<file path="config.mk">
export PLATFORM = ihp-sg13g2
export DESIGN_NAME = vend_sched
export DESIGN_NICKNAME = d
export VERILOG_FILES = /design/src/rtl/vend_sched.sv
export SDC_FILE = /design/constraint.sdc
export NUM_CORES = 1
export LEC_CHECK = 0
export ABC_AREA = 0
export BUFFER_PORTS_ARGS = -buffer_cell sg13g2_buf_2
export CAP_MARGIN = 20
export CORE_MARGIN = 20
export CORE_UTILIZATION = 62
export CTS_BUF_LIST = sg13g2_buf_4 sg13g2_buf_8
export CTS_CLUSTER_DIAMETER = 200
export CTS_CLUSTER_SIZE = 8
export DETAILED_ROUTE_END_ITERATION = 10
export PLACE_DENSITY = 0.84
export SLEW_MARGIN = 40
export SYNTH_ARGS = -nofsm -noshare
export SYNTH_HDL_FRONTEND = slang
export SYNTH_SLANG_ARGS = --single-unit
</file>
<file path="constraint.sdc">
create_clock -name clk -period 2.25 [get_ports clk]
set_input_delay 0.225 -clock clk [delete_from_list [all_inputs] [get_ports clk]]
set_output_delay 0.225 -clock clk [all_outputs]
set_load 0.02 [all_outputs]
</file>
<file path="src/rtl/vend_sched.sv">
`default_nettype none
// ============================================================================
// Module   : vend_sched
// Purpose  : Request scheduler / sequencer in front of the coin-operated vend
//            FSM. Edge-detects raw level requests, keeps one pending flag per
//            request, grants one request per idle cycle by fixed priority
//            (push > item1 > item2 > dime > nickel), tracks credit in 5c
//            units, rejects illegal coins/purchases, holds dispense drives
//            and paces nickel change pulses during a refund.
// Ports    : clk, rst (sync, active-high)
//            n_in, d_in, item1_req, item2_req, push_req : raw request levels
//            n_pulse, d_pulse, item1_pulse, item2_pulse, push_pulse :
//                one-cycle, mutually exclusive commands
//            credit[1:0]          : credit in 5c units (0..3)
//            dispense1, dispense2 : dispense drives, DISP_CYCLES long
//            change_nickel        : one pulse per returned nickel
//            coin_rej, item_deny  : one-cycle reject / deny pulses
//            busy                 : FSM not in IDLE
// Revision : 1.0 - initial release
// ============================================================================
module vend_sched #(
  parameter int DISP_CYCLES = 4,
  parameter int GAP_CYCLES  = 2
) (
  input  logic       clk,
  input  logic       rst,
  input  logic       n_in,
  input  logic       d_in,
  input  logic       item1_req,
  input  logic       item2_req,
  input  logic       push_req,
  output logic       n_pulse,
  output logic       d_pulse,
  output logic       item1_pulse,
  output logic       item2_pulse,
  output logic       push_pulse,
  output logic [1:0] credit,
  output logic       dispense1,
  output logic       dispense2,
  output logic       change_nickel,
  output logic       coin_rej,
  output logic       item_deny,
  output logic       busy
);

  localparam int CMAX = (DISP_CYCLES > GAP_CYCLES) ? DISP_CYCLES : GAP_CYCLES;
  localparam int CW   = $clog2(CMAX + 1);

  // Request vector bit positions (also the priority order, high to low)
  localparam int c_PUSH  = 4;
  localparam int c_ITEM1 = 3;
  localparam int c_ITEM2 = 2;
  localparam int c_DIME  = 1;
  localparam int c_NICK  = 0;

  typedef enum logic [1:0] {
    S_IDLE   = 2'd0,
    S_DISP   = 2'd1,
    S_REFUND = 2'd2
  } state_t;

  state_t          r_state, w_state_nx;
  logic [CW-1:0]   r_cnt, w_cnt_nx;
  logic [1:0]      r_nick, w_nick_nx;
  logic [1:0]      r_credit, w_credit_nx;
  logic            r_sel2, w_sel2_nx;
  logic [4:0]      r_prev, r_pend, w_pend_nx, w_clr, w_rise, w_in;
  logic [4:0]      r_cmd, w_cmd_nx;
  logic            r_chg, w_chg_nx;
  logic            r_rej, w_rej_nx;
  logic            r_deny, w_deny_nx;
  logic            w_arb;

  assign w_in   = {push_req, item1_req, item2_req, d_in, n_in};
  assign w_rise = w_in & ~r_prev;

  always_comb begin
    w_state_nx  = r_state;
    w_cnt_nx    = r_cnt;
    w_nick_nx   = r_nick;
    w_credit_nx = r_credit;
    w_sel2_nx   = r_sel2;
    w_clr       = '0;
    w_cmd_nx    = '0;
    w_chg_nx    = 1'b0;
    w_rej_nx    = 1'b0;
    w_deny_nx   = 1'b0;
    w_arb       = 1'b0;

    case (r_state)
      S_IDLE: w_arb = 1'b1;
      S_DISP: begin
        // Last dispense cycle: the FSM is IDLE from the next edge on, so a
        // grant may be registered on that same edge.
        if (r_cnt <= CW'(1)) begin
          w_state_nx = S_IDLE;
          w_arb      = 1'b1;
        end else begin
          w_cnt_nx = r_cnt - CW'(1);
        end
      end
      S_REFUND: begin
        // r_cnt counts the low gap; at zero either emit the next nickel or,
        // with none left, leave (the trailing gap has then elapsed).
        if (r_cnt != '0) begin
          w_cnt_nx = r_cnt - CW'(1);
        end else if (r_nick != 2'd0) begin
          w_chg_nx  = 1'b1;
          w_nick_nx = r_nick - 2'd1;
          w_cnt_nx  = CW'(GAP_CYCLES);
        end else begin
          w_state_nx = S_IDLE;
        end
      end
      default: w_state_nx = S_IDLE;
    endcase

    if (w_arb) begin
      if (r_pend[c_PUSH]) begin
        w_clr[c_PUSH]    = 1'b1;
        w_cmd_nx[c_PUSH] = 1'b1;
        w_credit_nx      = 2'd0;
        if (r_credit != 2'd0) begin
          w_state_nx = S_REFUND;
          w_nick_nx  = r_credit;
          w_cnt_nx   = '0;
        end
      end else if (r_pend[c_ITEM1]) begin
        w_clr[c_ITEM1] = 1'b1;
        if (r_credit == 2'd3) begin
          w_cmd_nx[c_ITEM1] = 1'b1;
          w_credit_nx       = 2'd0;
          w_state_nx        = S_DISP;
          w_cnt_nx          = CW'(DISP_CYCLES);
          w_sel2_nx         = 1'b0;
        end else begin
          w_deny_nx = 1'b1;
        end
      end else if (r_pend[c_ITEM2]) begin
        w_clr[c_ITEM2] = 1'b1;
        if (r_credit >= 2'd2) begin
          w_cmd_nx[c_ITEM2] = 1'b1;
          w_credit_nx       = r_credit - 2'd2;
          w_state_nx        = S_DISP;
          w_cnt_nx          = CW'(DISP_CYCLES);
          w_sel2_nx         = 1'b1;
        end else begin
          w_deny_nx = 1'b1;
        end
      end else if (r_pend[c_DIME]) begin
        w_clr[c_DIME] = 1'b1;
        if (r_credit <= 2'd1) begin
          w_cmd_nx[c_DIME] = 1'b1;
          w_credit_nx      = r_credit + 2'd2;
        end else begin
          w_rej_nx = 1'b1;
        end
      end else if (r_pend[c_NICK]) begin
        w_clr[c_NICK] = 1'b1;
        if (r_credit <= 2'd2) begin
          w_cmd_nx[c_NICK] = 1'b1;
          w_credit_nx      = r_credit + 2'd1;
        end else begin
          w_rej_nx = 1'b1;
        end
      end
    end

    // A fresh rise on the granted edge re-arms the request.
    w_pend_nx = (r_pend & ~w_clr) | w_rise;
  end

  always_ff @(posedge clk) begin
    if (rst) begin
      r_state  <= S_IDLE;
      r_cnt    <= '0;
      r_nick   <= 2'd0;
      r_credit <= 2'd0;
      r_sel2   <= 1'b0;
      r_prev   <= '0;
      r_pend   <= '0;
      r_cmd    <= '0;
      r_chg    <= 1'b0;
      r_rej    <= 1'b0;
      r_deny   <= 1'b0;
    end else begin
      r_state  <= w_state_nx;
      r_cnt    <= w_cnt_nx;
      r_nick   <= w_nick_nx;
      r_credit <= w_credit_nx;
      r_sel2   <= w_sel2_nx;
      r_prev   <= w_in;
      r_pend   <= w_pend_nx;
      r_cmd    <= w_cmd_nx;
      r_chg    <= w_chg_nx;
      r_rej    <= w_rej_nx;
      r_deny   <= w_deny_nx;
    end
  end

  assign push_pulse    = r_cmd[c_PUSH];
  assign item1_pulse   = r_cmd[c_ITEM1];
  assign item2_pulse   = r_cmd[c_ITEM2];
  assign d_pulse       = r_cmd[c_DIME];
  assign n_pulse       = r_cmd[c_NICK];
  assign credit        = r_credit;
  assign dispense1     = (r_state == S_DISP) && !r_sel2;
  assign dispense2     = (r_state == S_DISP) &&  r_sel2;
  assign change_nickel = r_chg;
  assign coin_rej      = r_rej;
  assign item_deny     = r_deny;
  assign busy          = (r_state != S_IDLE);

endmodule
`default_nettype wire

</file>
==> run summary, run 1 <==
- **first-pass iteration count of the detailed router** 4
- **count of distinct cell types in the synthesized netlist** 28
- **total number of cells along the worst setup path** 6
- **clock skew** 0.00641 ns
- **CP startpoint kind** register
- **number of antenna cells inserted** 0
- **mean routed wirelength per cell** 19.7 µm
- **achievable clock frequency** 0.823 GHz
- **RSZ-0062 raised after global routing** false
- **number of input and output port buffers inserted** 19
- **result of the run** finished, final reports clean
- **total leakage power** 0.0575 µW
- **class of the worst hold path** input port to register
- **post-synthesis area per instance** 17.1 µm²
- **FF+latch count, synth** 28
- **total wirelength of the detailed-routed design** 3830 µm
- **depth of the worst hold-timing path** 2
- **worst setup slack for register-to-register paths** 1.03 ns
- **Min Clock Period, post-route** 1.22 ns
- **fraction of final layout cells with drive strength greater than 1** 0.149
- **cell row count** 15
- **Core ar.** 3540 µm²
- **# DRC** 0
- **global routing usage summed across all routing layers** 0.0533
- **number of global-route vias before repair** 1028
- **worst-path cell with the longest stage delay** sg13g2_dfrbpq_1
- **Sink Count** 28
- **GRT Residual Overflow** 0
- **cell breakdown of the critical path** nor2_1 > nand3b_1 > buf_1 > nor3_1 > a22oi_1 > a21oi_1
- **largest delay contributor family on the critical path** simple AND/OR/NAND/NOR gates
- **type of the worst setup path** register to register
- **net count reported at finish** 203
- **number of gates resized after CTS** 0
- **total power density per cell area** 341 nW/µm²
- **final RePlAce weighted congestion** 0.501
- **Critical Path RT** 2.32 ns
- **overall die width** 103 µm
- **yosys synthesis warning count** 1
- **final number of hold-violating endpoints** 0
- **I/O pins** 20
- **worst IR drop on VDD** 3.04 mV
- **kind of end point of the critical path** register
- **sum of Metal4 wire segment lengths after detailed routing** 239 µm
- **post-synthesis cell area** 2430 µm²
- **number of well taps** 0
- **CTS H-tree depth** 2
- **insertion delay of the later-clocked pin in the worst-skew pair** 0.20 ns
- **final standard cell count with taps included and fillers excluded** 194
- **1st-iter DRT viols** 106
- **HPWL reported at the end of detailed placement** 3070 µm
- **vias per inst** 5.66
- **area growth from synthesis to final layout** 18.0%
- **maximum capacitance violations** 0
- **portion of the clock cycle consumed by the worst path in the final layout** 0.540
- **Critical Path Fanout Max** 8
- **largest stage delay on the critical path** 0.25 ns
- **CTS max path bufs** 2
- **maximum number of pins on one net before global-route repair** 9
- **post-synthesis cell count** 142
- **Hold WS** 0.187 ns
- **Slew Limit Fails** 0
- **worst slew pin tran** 0.233 ns
- **Root Buffer Master** sg13g2_buf_4
- **pins over their fanout limit** 0
- **Metal3 WL** 1570 µm
- **depth of the worst register-to-register path** 6
- **most frequent cells in the layout** 28 x sg13g2_dfrbpq_1, 28 x sg13g2_tiehi, 19 x sg13g2_buf_2
- **number of buffers added for setup after CTS** 0
- **number of fillers in the final layout** 144
- **final setup fails** 0
- **Worst Path Buf+Inv** 1
- **number of cells in the design after placement** 189
- **Total Neg Setup Slack** 0 ns
- **wire length of the first global-routing pass** 6110 µm
- **via count** 1099
- **remaining max-slew budget at the tightest pin** 0.907
- **hold-fix buffer count after cts** 0
- **wire length on Metal2** 2020 µm
- **Detail Route Antenna Nets** 0
- **effective utilization at floorplan** 0.688
- **proportion of synthesized chip area in sequential cells** 0.564
- **WP data arrival** 1.29 ns
- **TritonCTS buffer count** 5
- **antenna violations before repair** 0
- **vertical die dimension** 103 µm
- **CTS tree** done
- **Clk pin slew, worst setup/hold paths** 0.05 ns
- **overall die area** 10500 µm²
==> power by group <==
part           total, µW  switching (µW)  internal [µW]
combinational       93.1            53.9           39.1
sequential           709            11.4            698
clock                176            94.0           82.1
total                978             159            819
==> metal layers <==
layer | share of wire | track usage | vias to the layer above
Metal4 | 0.062 | 0 | 0
Metal1 | - | - | 593
Metal2 | 0.53 | 0.144 | 460
Metal5 | 0 | 0 | -
Metal3 | 0.41 | 0.0780 | 46
==> logic make-up (layout without fill, tap and decap cells) <==
group                  Yosys count  count (layout)  synth area share
DFF                             28              28             0.564
other                            1              28           0.00298
buffers and inverters           10              35            0.0298
AOI/OAI and AO/OA               30              30             0.119
and+or+nand+nor                 72              72             0.277
muxes                            1               1           0.00746
==> cell type report <==
| cell class | count | area (µm²) | share of cell area |
|---|---|---|---|
| flip-flops and latches | 28 | 1370 | 0.478 |
| inverters | 5 | 27.2 | 0.00948 |
| repair buffers | 25 | 216 | 0.0752 |
| clock buffers | 5 | 72.6 | 0.0253 |
| tie cells | 28 | 203 | 0.0708 |
| multi-input cells | 103 | 982 | 0.342 |
==> state kept, by name, summed over array words and instances (netlist names) <==
signal,flops
r_cmd,5
r_pend,5
r_prev,5
r_cnt,3
credit,2
r_nick,2
r_state,2
change_nickel,1
coin_rej,1
item_deny,1
r_sel2,1
==> final timing paths <==
check / from / end
worst min register to register: r_pend[0] / r_cmd[0]
worst max register to register: r_pend[4] / credit[1]
worst min-delay path: item1_req / r_prev[3]
worst max-delay path: r_pend[4] / credit[1]
==> through the flow <==
stage / worst slack (ns) / area [µm²] / total power (µW) / utilization
floorplan: 1.29 / 2630 / 784 / -
global placement: 1.09 / 2800 / 805 / 0.791
detailed placement: 1.07 / 2800 / 810 / 0.791
CTS: 1.04 / 2870 / 983 / 0.812
global route: 0.919 / 2870 / 1010 / 0.812
finish: 1.03 / 2870 / 978 / 0.812
==> synthesized netlist by cell type <==
cell | count | area [µm²]
sg13g2_nor2_1 | 9 | 65.3
sg13g2_mux2_1 | 1 | 18.1
sg13g2_and3_1 | 1 | 12.7
sg13g2_o21ai_1 | 8 | 72.6
sg13g2_buf_1 | 3 | 21.8
sg13g2_a221oi_1 | 1 | 14.5
sg13g2_nand2b_1 | 11 | 99.8
sg13g2_buf_4 | 1 | 14.5
sg13g2_dfrbpq_1 | 28 | 1370
sg13g2_a21oi_1 | 15 | 136
sg13g2_a21o_1 | 1 | 12.7
sg13g2_tiehi | 1 | 7.26
sg13g2_nor2b_2 | 2 | 25.4
sg13g2_or2_1 | 6 | 54.4
sg13g2_nand2_1 | 8 | 58.1
sg13g2_nor3_1 | 6 | 54.4
sg13g2_nand4_1 | 1 | 10.9
sg13g2_or3_2 | 2 | 29.0
sg13g2_or2_2 | 1 | 10.9
sg13g2_nor2b_1 | 8 | 72.6
sg13g2_a22oi_1 | 5 | 54.2
sg13g2_and4_1 | 1 | 14.5
sg13g2_inv_1 | 5 | 27.2
sg13g2_and2_1 | 4 | 36.3
sg13g2_nand3_1 | 5 | 45.4
sg13g2_buf_2 | 1 | 9.07
sg13g2_nand3b_1 | 4 | 50.8
sg13g2_nor4_1 | 3 | 32.7
Note: power is estimated with default switching activity, not from simulation.
==> run 2: changes to the inputs <==
--- a/config.mk
+++ b/config.mk
@@ -5,16 +5,16 @@
 export SDC_FILE = /design/constraint.sdc
 export NUM_CORES = 1
 export LEC_CHECK = 0
-export ABC_AREA = 0
+export ABC_AREA = 1
 export BUFFER_PORTS_ARGS = -buffer_cell sg13g2_buf_2
 export CAP_MARGIN = 20
 export CORE_MARGIN = 20
-export CORE_UTILIZATION = 62
+export CORE_UTILIZATION = 58
 export CTS_BUF_LIST = sg13g2_buf_4 sg13g2_buf_8
 export CTS_CLUSTER_DIAMETER = 200
 export CTS_CLUSTER_SIZE = 8
 export DETAILED_ROUTE_END_ITERATION = 10
-export PLACE_DENSITY = 0.84
+export PLACE_DENSITY = 0.79
 export SLEW_MARGIN = 40
 export SYNTH_ARGS = -nofsm -noshare
 export SYNTH_HDL_FRONTEND = slang
==> constraint.sdc (replaced) <==
create_clock -name clk -period 1.2 [get_ports clk]
set_input_delay 0.12 -clock clk [delete_from_list [all_inputs] [get_ports clk]]
set_output_delay 0.12 -clock clk [all_outputs]
set_load 0.02 [all_outputs]
==> run summary, run 2 <==
- **Total Neg Setup Slack** 0 ns, unchanged
- **portion of the clock cycle consumed by the worst path in the final layout** 0.838, +0.298
- **cell with the most instances after synthesis** sg13g2_dfrbpq_1
- **total leakage power** 0.0753 µW, +31%
- **Critical Path RT** 1.28 ns, -1.04 ns
- **Slew Limit Fails** 0, unchanged
- **number of input and output port buffers inserted** 19, unchanged
- **Sink Count** 28, unchanged
- **area growth from synthesis to final layout** 17.1%
- **CTS H-tree depth** 2, unchanged
- **clock skew** 0.00511 ns, -0.00130 ns
- **antenna violations before repair** 0, unchanged
- **final setup fails** 0, unchanged
- **sum of Metal4 wire segment lengths after detailed routing** 57 µm, -76%
- **pins over their fanout limit** 0, unchanged
- **total power density per cell area** 635 nW/µm², +86%
- **count of distinct cell types in the synthesized netlist** 21, -25%
- **WP data arrival** 1.08 ns, -0.21 ns
- **CP startpoint kind** register
- **number of fillers in the final layout** 192, +33%
- **multi-input combinational cell area** 916 µm², -6.7%
- **Root Buffer Master** sg13g2_buf_4
- **Critical Path Fanout Max** 6, -2
- **RSZ-0062 raised after global routing** false
- **Comb power frac** 0.097, +0.002
- **global routing usage summed across all routing layers** 0.0528, -0.000464
- **TritonCTS buffer count** 5, unchanged
- **cell internal power dissipation** 1540 µW, +88%
- **post-synth top area share** 0.553, -0.0103
- **net switching power of the design** 301 µW, +89%
- **overall die width** 105 µm, +2.7%
- **Min Clock Period, post-route** 1.01 ns, -0.210 ns
- **sequential cell area** 1370 µm², unchanged
- **Yosys top cell by area** sg13g2_dfrbpq_1
- **overall die area** 11100 µm², +5.4%
- **vias per inst** 5.02, -11%
- **Layout Cell Area excl Fill** 2900 µm², +1.1%
- **yosys synthesis warning count** 1, unchanged
- **cell breakdown of the critical path** inv_1 > nand2_2 > nand2_2 > o21ai_1 > inv_1 > nor3_2 > nor2b_1
- **maximum number of pins on one net before global-route repair** 8, -1
- **post-synthesis cell area** 2480 µm², +1.9%
- **worst slew pin tran** 0.209 ns, -0.0240 ns
- **part of the power in registers** 0.725, about the same
- **Primary FF master, synth** sg13g2_dfrbpq_1
- **via count** 1064, -3.2%
- **post-synthesis cell count** 161, +13%
- **number of antenna cells inserted** 0, unchanged
- **class of the worst hold path** input port to register
- **Detail Route Antenna Nets** 0, unchanged
- **number of global-route vias before repair** 1143, +11%
- **top area cells in the synthesized netlist** sg13g2_dfrbpq_1 55%, sg13g2_nand2_1 7.3%, sg13g2_inv_1 5.3%
- **GRT Residual Overflow** 0, unchanged
- **wire length on Metal2** 2020 µm, -0.20%
- **number of well taps** 0, unchanged
- **Clk pin slew, worst setup/hold paths** 0.05 ns, about the same
- **most frequent cells in the layout** 28 x sg13g2_dfrbpq_1, 28 x sg13g2_tiehi, 25 x sg13g2_nand2_1
- **total placed instance area** 2830 µm², +1.1%
- **achievable clock frequency** 0.995 GHz, +21%
- **Metal3 WL** 1700 µm, +8.2%
- **wire length of the first global-routing pass** 6470 µm, +5.8%
- **effective utilization at floorplan** 0.632, -0.0553
- **largest registers** r_cmd x5, r_pend x5, r_prev x5
- **number of gates resized after CTS** 0, unchanged
- **kind of end point of the critical path** register
- **result of the run** finished, final reports clean
- **1st-iter DRT viols** 66, -38%
- **proportion of total power due to net switching** 0.164, +0.000827
- **maximum capacitance violations** 0, unchanged
- **cell row count** 16, +1
- **final number of hold-violating endpoints** 0, unchanged
- **insertion delay of the later-clocked pin in the worst-skew pair** 0.19 ns, about the same
- **number of buffers added for setup after CTS** 0, unchanged
- **worst IR drop on VDD** 5.03 mV, +66%
- **I/O pins** 20, unchanged
- **CTS tree** done
- **most used standard cells in the synthesized netlist** 28 x sg13g2_dfrbpq_1, 25 x sg13g2_nand2_1, 24 x sg13g2_inv_1, 14 x sg13g2_nor2_1, 12 x sg13g2_a21oi_1
- **Core ar.** 3920 µm², +11%
- **net count reported at finish** 221, +8.9%
- **HPWL reported at the end of detailed placement** 3060 µm, -0.30%
- **type of the worst setup path** register to register
- **FF+latch count, synth** 28, unchanged
- **CTS max path bufs** 2, unchanged
- **Clock power frac** 0.178, -0.002
- **final RePlAce weighted congestion** 0.478, -4.6%
- **remaining max-slew budget at the tightest pin** 0.917, +0.00958
- **hold-fix buffer count after cts** 0, unchanged
- **worst-path cell with the longest stage delay** sg13g2_dfrbpq_1
- **largest stage delay on the critical path** 0.21 ns, -0.04 ns
- **post-synthesis area per instance** 15.4 µm², -10%
- **first-pass iteration count of the detailed router** 4, unchanged
- **# DRC** 0, unchanged
- **mean routed wirelength per cell** 17.8 µm, -9.9%
- **vertical die dimension** 105 µm, +2.7%
- **proportion of synthesized chip area in sequential cells** 0.553, -0.0103
- **total wirelength of the detailed-routed design** 3770 µm, -1.5%
- **fraction of final layout cells with drive strength greater than 1** 0.184, +0.0345
==> run 2: changes by cell type after synthesis, sizes merged, moves of 3 or more <==
cell    delta
and2       -4
inv       +21
nand2     +22
nand2b     -7
nand3      +5
nand3b     -4
nor2       +9
nor4       -3
or2        -7
==> run 2: final timing paths <==
check	from	endpoint	slack [ns]	depth (start not counted)
min reg2reg	r_nick[1]	r_nick[1]	0.32	2
max reg2reg	r_state[0]	r_cnt[1]	0.19	7
min	push_req	r_prev[4]	0.08	2
max	r_state[0]	r_cnt[1]	0.19	7
==> run 2: logic make-up after synthesis <==
kind of cell / synth area share
xor+xnor: 0.00586
other cells: 0.00293
flops: 0.553
compound gates: 0.0893
simple gates: 0.275
buf+inv: 0.0739
==> run 2: per-layer routing <==
layer / part of all wire / track usage
Metal5: 0 / 0
Metal3: 0.45 / 0.0837
Metal4: 0.015 / 0
Metal2: 0.53 / 0.134
==> run 2: worst max-delay path: cells and delay by family, from the launching register on <==
kind,cells,cell delay (ns)
buffers and inverters,2,0.15
AO/OA/AOI/OAI,1,0.13
flip-flops,1,0.21
AND/OR/NAND/NOR,4,0.39
==> run 2: layout make-up <==
cell class	count	area share
repair buffers	22	0.0669
clock buffers	5	0.0250
flip-flops and latches	28	0.473
inverters	26	0.0500
multi-input cells	103	0.316
tie cells	28	0.0700
==> run 2: per-stage QoR <==
stage | setup slack (ns) | total power, µW | cells | hold slack [ns] | utilization
after global placement | 0.236 | 1520 | 207 | 0.282 | 0.722
after floorplan | 0.283 | 1490 | 188 | 0.210 | -
after CTS | 0.202 | 1850 | 212 | 0.0771 | 0.741
final | 0.195 | 1840 | 212 | 0.0848 | 0.741
after detailed placement | 0.217 | 1530 | 207 | 0.285 | 0.722
after global routing | 0.0974 | 1910 | 212 | 0.0742 | 0.741
==> run 2: power groups by stage <==
stage	Sequential, µW	Clock [µW]	Combinational [µW]
floorplan	1350	0	133
global placement	1350	0	172
detailed placement	1350	0	177
CTS	1330	340	178
global route	1340	366	202
finish	1340	327	179
==> run 3: changes to the inputs <==
--- a/config.mk
+++ b/config.mk
@@ -5,16 +5,16 @@
 export SDC_FILE = /design/constraint.sdc
 export NUM_CORES = 1
 export LEC_CHECK = 0
-export ABC_AREA = 1
+export ABC_AREA = 0
 export BUFFER_PORTS_ARGS = -buffer_cell sg13g2_buf_2
 export CAP_MARGIN = 20
 export CORE_MARGIN = 20
-export CORE_UTILIZATION = 58
+export CORE_UTILIZATION = 52
 export CTS_BUF_LIST = sg13g2_buf_4 sg13g2_buf_8
 export CTS_CLUSTER_DIAMETER = 200
 export CTS_CLUSTER_SIZE = 8
 export DETAILED_ROUTE_END_ITERATION = 10
-export PLACE_DENSITY = 0.79
+export PLACE_DENSITY = 0.74
 export SLEW_MARGIN = 40
 export SYNTH_ARGS = -nofsm -noshare
 export SYNTH_HDL_FRONTEND = slang
==> constraint.sdc (replaced) <==
create_clock -name clk -period 0.8 [get_ports clk]
set_input_delay 0.08 -clock clk [delete_from_list [all_inputs] [get_ports clk]]
set_output_delay 0.08 -clock clk [all_outputs]
set_load 0.02 [all_outputs]
==> run summary, run 3 (synthesized netlist as in run 1, its figures left out) <==
- **fraction of final layout cells with drive strength greater than 1** 0.226, +0.0424
- **CTS max path bufs** 2, unchanged
- **most common cell after layout, fill and taps aside** sg13g2_buf_1
- **worst slew pin tran** 0.224 ns, +0.0155 ns
- **wire length of the first global-routing pass** 7390 µm, +14%
- **worst-case setup slack after placement** -0.243 ns, -0.460 ns
- **part of the power in registers** 0.684, -0.041
- **kind of end point of the critical path** register
- **hold_sp** item1_req
- **Critical Path RT** 0.89 ns, -0.39 ns
- **WP data arrival** 1.08 ns, about the same
- **HPWL reported at the end of detailed placement** 3580 µm, +17%
- **Critical R2R Launch** credit[1]
- **insertion delay of the later-clocked pin in the worst-skew pair** 0.20 ns, about the same
- **Comb power frac** 0.131, +0.034
- **final setup fails** 25, +25
- **mean routed wirelength per cell** 19.5 µm, +9.8%
- **CP startpoint kind** register
- **clock skew** 0.00612 ns, +0.00101 ns
- **GRT Residual Overflow** 0, unchanged
- **maximum capacitance violations** 0, unchanged
- **total leakage power** 0.0829 µW, +10%
- **number of global-route vias before repair** 1267, +11%
- **worst IR drop on VDD** 5.17 mV, +2.6%
- **1st-iter DRT viols** 51, -23%
- **portion of the clock cycle consumed by the worst path in the final layout** 1.24, +0.403
- **Max Used Layer** Metal4
- **Sink Count** 28, unchanged
- **Slew Limit Fails** 0, unchanged
- **overall die area** 11800 µm², +5.8%
- **Core ar.** 4380 µm², +12%
- **total power density per cell area** 860 nW/µm², +35%
- **Metal3 WL** 1760 µm, +3.4%
- **# DRC** 0, unchanged
- **first-pass iteration count of the detailed router** 4, unchanged
- **post-route worst setup slack** -0.193 ns, -0.387 ns
- **proportion of total power due to net switching** 0.179, +0.0152
- **CTS tree** done
- **number of input and output port buffers inserted** 19, unchanged
- **maximum number of pins on one net before global-route repair** 9, +1
- **CTS H-tree depth** 2, unchanged
- **net switching power of the design** 520 µW, +73%
- **final RePlAce weighted congestion** 0.502, +5.2%
- **effective utilization at floorplan** 0.556, -0.0769
- **hold-fix buffer count after cts** 0, unchanged
- **Hold WS** 0.0342 ns, -0.0506 ns
- **overall die width** 108 µm, +2.9%
- **Total Neg Setup Slack** -2.97 ns, -2.97 ns
- **vertical die dimension** 108 µm, +2.9%
- **total wirelength of the detailed-routed design** 4750 µm, +26%
- **sum of Metal4 wire segment lengths after detailed routing** 161 µm, +180%
- **number of well taps** 0, unchanged
- **sequential cell area** 1380 µm², +0.79%
- **Clock power frac** 0.186, +0.008
- **most frequent cells in the layout** 43 x sg13g2_buf_1, 28 x sg13g2_tiehi, 22 x sg13g2_dfrbpq_1, 22 x sg13g2_buf_2, 13 x sg13g2_a21oi_1
- **I/O pins** 20, unchanged
- **number of antenna cells inserted** 0, unchanged
- **multi-input combinational cell area** 1050 µm², +14%
- **via count** 1257, +18%
- **RSZ-0062 raised after global routing** true
- **global routing usage summed across all routing layers** 0.0563, +0.00341
- **remaining max-slew budget at the tightest pin** 0.911, -0.00619
- **type of the worst setup path** register to register
- **achievable clock frequency** 1.01 GHz, +1.3%
- **Detail Route Antenna Nets** 0, unchanged
- **TritonCTS buffer count** 5, unchanged
- **number of fillers in the final layout** 198, +3.1%
- **net count reported at finish** 249, +13%
- **Critical Path Fanout Max** 4, -2
- **Clk pin slew, worst setup/hold paths** 0.05 ns, about the same
- **number of cells in the design after placement** 227, +9.7%
- **class of the worst hold path** input port to register
- **cell internal power dissipation** 2390 µW, +55%
- **Root Buffer Master** sg13g2_buf_4
- **largest registers** r_cmd x5, r_pend x5, r_prev x5
- **Min Clock Period, post-route** 0.993 ns, -0.0127 ns
- **final standard cell count with taps included and fillers excluded** 243, +15%
- **vias per inst** 5.17, +3.1%
- **area growth from synthesis to final layout** 39.1%
- **wire length on Metal2** 2830 µm, +40%
- **violations in the final reports** negative setup slack
- **antenna violations before repair** 0, unchanged
- **crit path from** credit[1]
- **cell row count** 17, +1
- **pins over their fanout limit** 0, unchanged
- **result of the run** finished, violations left
- **final number of hold-violating endpoints** 0, unchanged
## run 3: power groups by stage
| stage | registers [µW] | logic [µW] | clock network, µW |
|---|---|---|---|
| 2_1_floorplan | 2030 | 184 | 0 |
| 3_3_place_gp | 2010 | 313 | 0 |
| 3_5_place_dp | 2010 | 326 | 0 |
| 4_1_cts | 1990 | 353 | 564 |
| 5_1_grt | 1990 | 416 | 608 |
| 6_report | 1990 | 380 | 541 |
## run 3: path summary, 6_finish.rpt
path / cells past startpoint / slack (ns) / end
setup / recovery: 5 / -0.19 / credit[0]
hold / removal: 2 / 0.03 / r_prev[3]
setup reg to reg: 5 / -0.19 / credit[0]
hold reg to reg: 2 / 0.32 / r_pend[0]
## run 3: area by class of cell
type | count | share of cell area
clock buffer | 5 | 0.0214
clock inverter | 3 | 0.00483
inverter | 5 | 0.00804
multi-input combinational | 103 | 0.309
sequential | 28 | 0.409
tie | 28 | 0.0601
timing repair buffer | 71 | 0.188
## run 3: metrics by stage
stage	total power, µW	utilization	area (µm²)
after CTS	2900	0.756	3310
after global placement	2330	0.708	3100
after detailed placement	2340	0.708	3100
after floorplan	2220	-	2650
final	2910	0.773	3380
after global routing	3010	0.773	3380
## run 3: layer usage
metal   global-route usage  vias up
Metal1                   -      687
Metal2               0.155      541
Metal3              0.0789       29
Metal4             0.00121        0
Metal5                   0        -
## run 3: repair_timing
item / in CTS / in global routing
pin swaps: 18 / 12
resized for setup: 13 / 5
setup endpoints to repair: 26 / 26
setup buffers: 5 / 4
## run 3: critical path, stage by stage (launching register included)
cell             delay [ns]
sg13g2_dfrbpq_2        0.20
sg13g2_nand2_1         0.06
sg13g2_nand3b_1        0.14
sg13g2_a221oi_1        0.25
sg13g2_a21o_1          0.17
sg13g2_a21oi_1         0.06
